<file path="src/rtl/mux_rr_arbiter.sv">
// mux_rr_arbiter: round-robin arbiter with hold cap driving the 4:1 mux selects
module mux_rr_arbiter #(
  parameter int MAX_HOLD = 4,
  parameter int CNT_W = 3
) (
  input  logic       clk,
  input  logic       reset,
  input  logic [3:0] req,
  output logic [3:0] grant,
  output logic       select1,
  output logic       select2,
  output logic [1:0] owner,
  output logic       busy
);
  typedef enum logic {IDLE, GRANTED} state_t;
  state_t state, nxt_state;
  logic [CNT_W-1:0] cnt, nxt_cnt;
  logic [3:0] nxt_grant;
  logic [1:0] nxt_owner, win;
  logic hold;
  always_ff @(posedge clk) begin
    if (reset) begin
      state <= IDLE;
      grant <= '0;
      owner <= 2'd3;
      cnt <= '0;
    end else begin
      state <= nxt_state;
      grant <= nxt_grant;
      owner <= nxt_owner;
      cnt <= nxt_cnt;
    end
  end
  // scanning downward lets the channel nearest owner+1 overwrite the rest
  always_comb begin
    win = owner;
    for (int k = 4; k >= 1; k--)
      if (req[owner + 2'(k)]) win = owner + 2'(k);
  end
  assign hold = state == GRANTED && req[owner] && cnt < CNT_W'(MAX_HOLD);
  always_comb begin
    nxt_state = |req ? GRANTED : IDLE;
    nxt_owner = |req ? win : owner;
    nxt_grant = |req ? 4'b0001 << win : 4'b0000;
    nxt_cnt = |req ? CNT_W'(1) : '0;
    if (hold) begin
      nxt_state = GRANTED;
      nxt_owner = owner;
      nxt_grant = grant;
      nxt_cnt = cnt + CNT_W'(1);
    end
  end
  assign select1 = owner[0];
  assign select2 = owner[1];
  assign busy = state == GRANTED;
endmodule

</file>
<file path="config.mk">
export PLATFORM = ihp-sg13g2
export DESIGN_NAME = mux_rr_arbiter
export DESIGN_NICKNAME = d
export VERILOG_FILES = /design/src/rtl/mux_rr_arbiter.sv
export SDC_FILE = /design/constraint.sdc
export NUM_CORES = 1
export LEC_CHECK = 0
export ABC_AREA = 1
export BUFFER_PORTS_ARGS = -buffer_cell sg13g2_buf_2
export CAP_MARGIN = 10
export CORE_AREA = 22 22 85 88
export CTS_CLUSTER_SIZE = 8
export DETAILED_ROUTE_END_ITERATION = 10
export DIE_AREA = 0 0 107 110
export SYNTH_ARGS = -nofsm -noshare
export SYNTH_HDL_FRONTEND = slang
export SYNTH_SLANG_ARGS = --single-unit
export TNS_END_PERCENT = 100
</file>
<file path="constraint.sdc">
create_clock -name clk -period 1.1 [get_ports clk]
set_clock_uncertainty 0.1 [all_clocks]
set_input_delay 0.11 -clock clk [delete_from_list [all_inputs] [get_ports clk]]
set_output_delay 0.11 -clock clk [all_outputs]
set_load 0.1 [all_outputs]
</file>
==> results.toml, run 1 <==
[outcome]
status = "finished with violations"
violations = "negative setup slack"

[place]
dp_hpwl_mm = 1.79
placedCellCount = 118
routabilityCongestion = 0.467
dpl_cell_area_um2 = 1380
port_buffers = 14
dp_slack_ns = -0.0597

[die]
row_count = 17
fp.dieArea_um2 = 11800
die_x_um = 107
io_pins = 15
die_height_um = 110
core_area_um2 = 4040
initial_utilization_pct = 29.4
n_tap_cell = 0

[sta]
hold_violations = 0
slew_viol_final = 0
worstMarginPinSlew_ns = 0.218
drv_fanout = 0
rsz0062_at_grt = "yes"
setup_violations = 7
relSlewSlack_pct = 91.3
max_clock_freq_mhz = 867
period_minus_slack_ns = 1.15
fin_crit_sh_pct = 105
worst_slack_ns = -0.0538

[drt]
ant_nets = 0
vias = 624
first_pass_iters = 4
routed_wl_mm = 2.25
route.detailed.drc = 0
vias_per_cell = 4.84
wire_per_inst_um = 17.4
drt_iter0_drc = 30
metal3_wirelength_um = 934
wl_metal4_um = 7
metal2Wirelength_mm = 1.31

[clock_tree]
cts.clk_slew.worst_paths_ns = 0.06
clkSinkCount = 10
cts_root_buffer = "buf_2"
clk_latency_ns = 0.16
cts_buffer_depth = 2
cts_tree = "done"
cts_made_buffers = 3
cts_max_level = 1
hold_buffers = 0

[cells_and_area]
nets = 136
regArea_um2 = 495
num_antenna_cells = 0
drive_above_1_share_pct = 36.4
areaGrowthSynthToFinish_pct = 32.7
fillers = 266
finalNonFillerCells = 129
utilization_pct = 39.0
postLayoutCellArea_um2 = 1570
multi_input_area_um2 = 610

[critical_path]
crit_slowest_cell = "dfrbpq_2"
reg2reg_depth = 10
crit_buf_inv = 2
critPathTopFamily = "simple AND/OR/NAND/NOR gates"
startpoint_type = "flop"
crit_cells = 10
crit_required_ns = 1.05
cp_max_fo = 6
startpoint = "owner[0]"
critPathCaptureType = "flop"
cpPeakStageDelay_ns = 0.24
cp_cell_sequence = "buf_2, nand2_2, nand2_2, inv_1, o21ai_1, nand2_1, nand2_1, nand2_2, nand2_1, nand2_1"
crit_type = "reg -> reg"
crit_top_cell = "nand2_1"
cp.arrival_ns = 1.11
r2r-start = "owner[0]"

[power_and_ir_drop]
p_seq_share_pct = 34.2
power_density_nw_per_um2 = 1320
p_clk_share_pct = 6.8
power.internal_mw = 1.10
p_sw_mw = 0.982
switching_share_pct = 47.2
combPwrFrac_pct = 58.9
ir_drop_uv = 8690
power_leakage_nw = 162

[global_routing]
grt_overflow = 0
grt_max_degree = 9
grt_first_pass_wirelength_mm = 3.78
first_global_vias = 621
grt.total_usage_pct = 2.97
antenna_found_initial = 0

[logic_synthesis]
synth_top_cell_area_share_pct = 41.3
synth_area_leader_cell = "dfrbpq_1"
yosysSeqAreaShare_pct = 41.3
netlist-cell-type-count = 20
syn_inst = 92
synth_ff_type = "dfrbpq_1"
synth_area_leaders = "dfrbpq_1 41%, nand2_1 21%, nand3_1 6.9%"
syn_avg_cell_area_um2 = 12.9
synth.cell_area_um2 = 1190
synth.ff_latch_count = 10
yosysWarnings = 1

[hold_path]
min_path_type = "in -> reg"
hold-path-cell-count = 3
hp-start = "reset"

[flow_run]
maxCapViolations = 0
[cells in the final DEF (no fill, tap or decap)]
cell / instances
nand2_2: 13
dfrbpq_1: 7
buf_2: 17
nor2b_1: 1
nor3_2: 1
nand2_1: 25
nand2b_1: 1
xor2_1: 1
inv_2: 2
nand3_1: 9
nor2_1: 3
a21oi_1: 2
nor2_2: 6
tiehi: 10
and2_1: 1
inv_8: 1
buf_8: 4
o21ai_1: 3
dfrbpq_2: 3
buf_1: 10
inv_1: 8
xnor2_1: 1
[state kept, by name (all words and copies together), names as in the netlist]
name / cells
busy: 1
cnt: 3
grant: 4
owner: 2
[power groups by stage]
stage          Combinational (mW)  Clock (mW)  Sequential (mW)
2_1_floorplan               0.571           0             1.03
3_3_place_gp                 1.01           0            0.733
3_5_place_dp                 1.02           0            0.735
4_1_cts                      1.12       0.148            0.710
5_1_grt                      1.32       0.164            0.726
6_report                     1.23       0.142            0.712
[Yosys cell counts, types with 2 or more instances]
| library cell | instances |
|---|---|
| nor2_1 | 7 |
| inv_1 | 9 |
| nor2_2 | 2 |
| dfrbpq_1 | 10 |
| o21ai_1 | 3 |
| nand2_2 | 4 |
| buf_1 | 2 |
| nand3_1 | 9 |
| a21oi_1 | 2 |
| nand2_1 | 34 |
[what timing repair did]
action	in CTS	in global routing
setup buffers	4	3
endpoints found under the hold margin	0	0
resized for setup	12	8
pin swaps	4	2
setup endpoints to repair	8	11
[through the flow]
step	power [mW]	hold slack, ns	setup TNS (ns)
floorplan	1.60	0.119	-0.804
global placement	1.75	0.183	-0.0234
detailed placement	1.76	0.191	-0.217
CTS	1.98	0.0549	-0.133
global route	2.21	0.0549	-1.16
finish	2.08	0.0549	-0.275
[worst reg2reg max path: cells and delay by family, from the launching register on]
family                 cells  stage delay (ns)
flip-flops                 1             0.24
buffers and inverters      2             0.14
AND/OR/NAND/NOR            7             0.44
AO/OA/AOI/OAI              1             0.14
[metal layers]
layer | vias to the layer above | part of all wire, % | global-route usage, %
Metal2 | 272 | 58 | 7.88
Metal5 | - | 0 | 0
Metal4 | 0 | 0.31 | 0
Metal1 | 350 | - | -
Metal3 | 2 | 41 | 4.39
[final timing paths]
path	to	slack (ns)
worst max-delay path	grant[1]	-0.05
worst min-delay path	owner[0]	0.05
worst max register to register	grant[1]	-0.05
worst min register to register	grant[3]	0.20
[logic make-up after synthesis]
family | count (synthesis) | synth area share (%)
and+or+nand+nor | 60 | 40.5
xor gates and xnor gates | 2 | 2.45
buffers and inverters | 14 | 11.3
AOI/OAI and AO/OA | 5 | 3.82
other | 1 | 0.612
DFF | 10 | 41.3
[layout make-up]
cell class / instances / share of cell area [%]
clock buffer: 4 / 2.19
tie: 10 / 4.61
multi-input combinational: 67 / 38.7
sequential: 10 / 31.5
timing repair buffer: 27 / 18.2
inverter: 11 / 4.84
(Power assumes the default switching activity.)
==> run 2, diff against run 1 <==
--- a/config.mk
+++ b/config.mk
@@ -14,2 +14,3 @@
 export DIE_AREA = 0 0 107 110
+export SETUP_SLACK_MARGIN = 0.1
 export SYNTH_ARGS = -nofsm -noshare
==> constraint.sdc (replaced) <==
create_clock -name clk -period 1.2 [get_ports clk]
set_clock_uncertainty 0.1 [all_clocks]
set_input_delay 0.06 -clock clk [delete_from_list [all_inputs] [get_ports clk]]
set_output_delay 0.06 -clock clk [all_outputs]
set_load 0.1 [all_outputs]
==> run 2 against run 1 <==
  * The run still ends with negative setup slack unresolved
  * Non-clock buffer count fell by 3
  * Global-route usage barely moved
  * Combinational power fell by 9.8%
  * Final area fell by 0.58%
  * First-iteration DRC count rose by 100%
  * Hold slack got worse by 0.025 ns
  * Via count fell by 3.7%
  * Wire length rose by 3.7%
  * Core utilization fell by 0.22 points
  * Die area did not move
  * Largest cell class unchanged
==> results.toml, run 2 (synthesis results as in run 1) <==
[outcome]
status = "finished with violations"
violations = "negative setup slack"

[drt]
routed_wl_mm = 2.34
wire_per_inst_um = 18.5
first_pass_iters = 4
vias_per_cell = 4.77
route.detailed.drc = 0
ant_nets = 0
drt_iter0_drc = 61
vias = 601

[die]
die_height_um = 110
fp.dieArea_um2 = 11800
core_area_um2 = 4040
die_x_um = 107
io_pins = 15
row_count = 17
initial_utilization_pct = 29.4
n_tap_cell = 0

[clock_tree]
cts.clk_slew.worst_paths_ns = 0.05
cts_buffer_depth = 2
cts_root_buffer = "buf_2"
cts_tree = "done"
cts_made_buffers = 3
cts_max_level = 1
hold_buffers = 0
clkSinkCount = 10
clk_latency_ns = 0.16

[power_and_ir_drop]
p_clk_share_pct = 6.7
power_leakage_nw = 161
p_sw_mw = 0.933
switching_share_pct = 48.9
ir_drop_uv = 7710
power_density_nw_per_um2 = 1220
combPwrFrac_pct = 58.3
power.internal_mw = 0.973
p_seq_share_pct = 35.1

[sta]
rsz0062_at_grt = "yes"
max_clock_freq_mhz = 832
worstMarginPinSlew_ns = 0.216
setup_violations = 1
drv_fanout = 0
finalSetupTns_ns = -0.00212
worst_slack_ns = -0.00212
relSlewSlack_pct = 91.4
hold_slack_ns = 0.0296
hold_violations = 0
slew_viol_final = 0
fin_crit_sh_pct = 100
period_minus_slack_ns = 1.20

[critical_path]
crit_buf_inv = 2
critPathTopFamily = "simple AND/OR/NAND/NOR gates"
crit_required_ns = 1.14
crit_slowest_cell = "dfrbpq_2"
startpoint_type = "flop"
crit_top_cell = "nand2_2"
cp_cell_sequence = "buf_8, nand2_2, inv_2, nor2_2, nand2_1, o21ai_1, nand3_1, nand2_2, nand2_2, nand2_2"
cp.arrival_ns = 1.15
cp_max_fo = 7
crit_type = "reg -> reg"
critPathCaptureType = "flop"
cpPeakStageDelay_ns = 0.26

[cells_and_area]
fillers = 276
num_antenna_cells = 0
largestRegisters = "grant: 4 flops, cnt: 3 flops, owner: 2 flops"
areaGrowthSynthToFinish_pct = 32.0
nets = 133
final_cell_mix = "23 x nand2_2, 19 x buf_2, 15 x nand2_1"
final_common_cell = "nand2_2"
largest_reg_flops = 4
regMostFlops = "grant"
drive_above_1_share_pct = 46.0

[global_routing]
antenna_found_initial = 0
first_global_vias = 648
grt_max_degree = 9
grt.total_usage_pct = 3.01
grt_overflow = 0
grt_first_pass_wirelength_mm = 3.78

[place]
dp_slack_ns = 0.0466
dp_hpwl_mm = 1.69
routabilityCongestion = 0.467
port_buffers = 14

[hold_path]
min_path_type = "in -> reg"

[flow_run]
maxCapViolations = 0
## run 2: layout make-up
type                    count  area, µm²  area share [%]
clock buffers               4       34.5            2.20
inverters                  11       76.2            4.87
multi-input cells          67        651            41.6
flip-flops and latches     10        495            31.6
tie cells                  10       72.6            4.63
repair buffers             24        236            15.1
## run 2: per-stage QoR
step	std cells	power, mW	utilization (%)	cell area [µm²]
global route	126	2.03	38.8	1570
global placement	114	1.59	33.5	1350
CTS	121	1.84	36.8	1490
detailed placement	114	1.59	33.5	1350
finish	126	1.91	38.8	1570
floorplan	101	1.47	-	1270
## run 2: repair_timing
action | in CTS | in global routing
setup buffers | 3 | 5
gates resized for setup | 15 | 11
endpoints found under the setup margin | 9 | 9
pin swaps | 6 | 7
## run 2: power groups by stage
stage	logic [mW]	clock network [mW]	registers, mW
finish	1.11	0.127	0.668
global route	1.20	0.144	0.678
CTS	1.03	0.131	0.672
detailed placement	0.919	0	0.674
global placement	0.923	0	0.671
floorplan	0.523	0	0.944
## run 2: final timing paths
check | startpoint | end | slack (ns) | depth (start not counted)
max reg2reg | owner[0] | owner[0] | -0.002 | 10
max | owner[0] | owner[0] | -0.002 | 10
min reg2reg | cnt[0] | cnt[0] | 0.19 | 1
min | reset | owner[0] | 0.03 | 3
## run 2: tightest hold or removal path, stage by stage
cell and delay [ns]:
buf_2 0.08, a21oi_1 0.05, nand2_2 0.04
## run 2: metal layers
metal / global-route usage (%) / wire, µm / vias to the layer above
Metal1: - / - / 343
Metal2: 7.92 / 1370 / 244
Metal3: 4.24 / 893 / 14
Metal4: 0.327 / 71 / 0
Metal5: 0 / 0 / -
==> run 3, diff against run 2 <==
- CORE_AREA: 22 22 85 88 -> 20 20 83 86
- DIE_AREA: 0 0 107 110 -> 0 0 103 106
- HOLD_SLACK_MARGIN: not set -> 0.06
- RECOVER_POWER: not set -> 25
==> run 3 against run 2 <==
  * The flow now finishes without violations
  * Combinational power decreased by 4%
  * Register-to-register slack improved by 0.06 ns
  * Critical path depth decreased by 3
  * Clock power increased by 3%
  * Clock-buffer cell count unchanged
  * Critical endpoint unchanged
==> results.toml, run 3 (synthesis results as in run 1) <==
[outcome]
status = "completed"

[critical_path]
cp_max_fo = 5
crit_slowest_cell = "dfrbpq_2"
startpoint = "owner[0]"
cp.arrival_ns = 1.09
critPathCaptureType = "flop"
cpPeakStageDelay_ns = 0.21
crit_required_ns = 1.15
startpoint_type = "flop"
r2r-start = "owner[0]"
crit_type = "reg -> reg"
cp_cell_sequence = "buf_8, xnor2_1, o21ai_1, nand3_1, nand2_2, nand2_1, nand2_1"
crit_top_cell = "nand2_1"

[place]
dp_slack_ns = 0.0325
routabilityCongestion = 0.500
dp_hpwl_mm = 1.76
port_buffers = 14

[cells_and_area]
drive_above_1_share_pct = 30.5
num_antenna_cells = 0
largest_reg_flops = 4
final_common_cell = "nand2_1"
nets = 135
regMostFlops = "grant"
areaGrowthSynthToFinish_pct = 27.4
final_cell_mix = "26 x nand2_1, 15 x buf_2, 13 x buf_1"
utilization_pct = 40.0
largestRegisters = "grant: 4 flops, cnt: 3 flops, owner: 2 flops"

[power_and_ir_drop]
totalPowerFinal_mw = 1.84
power_leakage_nw = 145
power_density_nw_per_um2 = 1220
ir_drop_uv = 5940

[flow_run]
maxCapViolations = 0

[drt]
route.detailed.drc = 0
first_pass_iters = 4
routed_wl_mm = 2.29
drt_iter0_drc = 77
ant_nets = 0
vias_per_cell = 4.98
wire_per_inst_um = 17.9
vias = 638

[global_routing]
grt_first_pass_wirelength_mm = 3.81
grt.total_usage_pct = 3.16
antenna_found_initial = 0
grt_max_degree = 9
grt_overflow = 0
first_global_vias = 662

[die]
fp.dieArea_um2 = 10900
core_area_um2 = 3770
row_count = 16
die_x_um = 103
die_height_um = 106
initial_utilization_pct = 31.4
n_tap_cell = 0
io_pins = 15

[sta]
drv_fanout = 0
setup_violations = 0
period_minus_slack_ns = 1.14
slew_viol_final = 0
hold_slack_ns = 0.146
finalSetupTns_ns = 0
fin_crit_sh_pct = 94.9
worst_slack_ns = 0.0610
rsz0062_at_grt = "yes"
relSlewSlack_pct = 83.1
max_clock_freq_mhz = 878
worstMarginPinSlew_ns = 0.424
hold_violations = 0

[clock_tree]
cts_root_buffer = "buf_2"
cts.clk_slew.worst_paths_ns = 0.06
clk_latency_ns = 0.16
cts_max_level = 1
cts_made_buffers = 3
cts_tree = "done"
clkSinkCount = 10
cts_buffer_depth = 2

[hold_path]
hp-start = "req[3]"
min_path_type = "in -> reg"
## run 3: changes by cell type in the layout (fill, tap and decap cells not counted), sizes merged
cell | previous run | this run
dlygate4sd3 | 0 | 1
buf | 28 | 29
## run 3: per-stage QoR
step                cell area [µm²]  cells
CTS                            1470    124
global route                   1510    128
finish                         1510    128
global placement               1360    115
floorplan                      1270    101
detailed placement             1360    115
## run 3: repair_timing
action / 4_1_cts / 5_1_grt
gates cloned: 0 / 0
hold buffers: 1 / 0
endpoints found under the hold margin: 10 / 0
resized for setup: 4 / 6
pin swaps: 7 / 10
setup buffers: 4 / 4
setup endpoints to repair: 7 / 9
## run 3: critical path: cells and delay by family, from the launching register on
kind,cells,cell delay (ns)
xor gates and xnor gates,1,0.12
AOI/OAI and AO/OA,1,0.19
DFF,1,0.21
buffers and inverters,1,0.09
and+or+nand+nor,4,0.32
## run 3: cell type report
type                    count  area (µm²)
fillers                   266        2260
multi-input cells          67         595
flip-flops and latches     10         495
repair buffers             26         236
inverters                  11        78.0
tie cells                  10        72.6
clock buffers               4        34.5
## run 3: path summary, 6_finish.rpt
path | endpoint | slack [ns] | cells past startpoint
max | owner[0] | 0.06 | 7
min | busy | 0.15 | 4
max reg2reg | owner[0] | 0.06 | 7
min reg2reg | cnt[0] | 0.20 | 1
## run 3: where the power goes
group / total (mW) / switching (mW) / internal [mW]
registers: 0.642 / 0.0521 / 0.590
clock network: 0.131 / 0.0722 / 0.0591
logic: 1.07 / 0.779 / 0.291
total: 1.84 / 0.904 / 0.940
## run 3: metal layers
metal   global-route usage (%)  vias to the layer above  wire, µm  share of wire, %
Metal1                       -                      351         -                 -
Metal4                       0                        0        74               3.2
Metal5                       0                        -         0                 0
Metal3                    4.34                       16       880                39
Metal2                    9.01                      271      1330                58
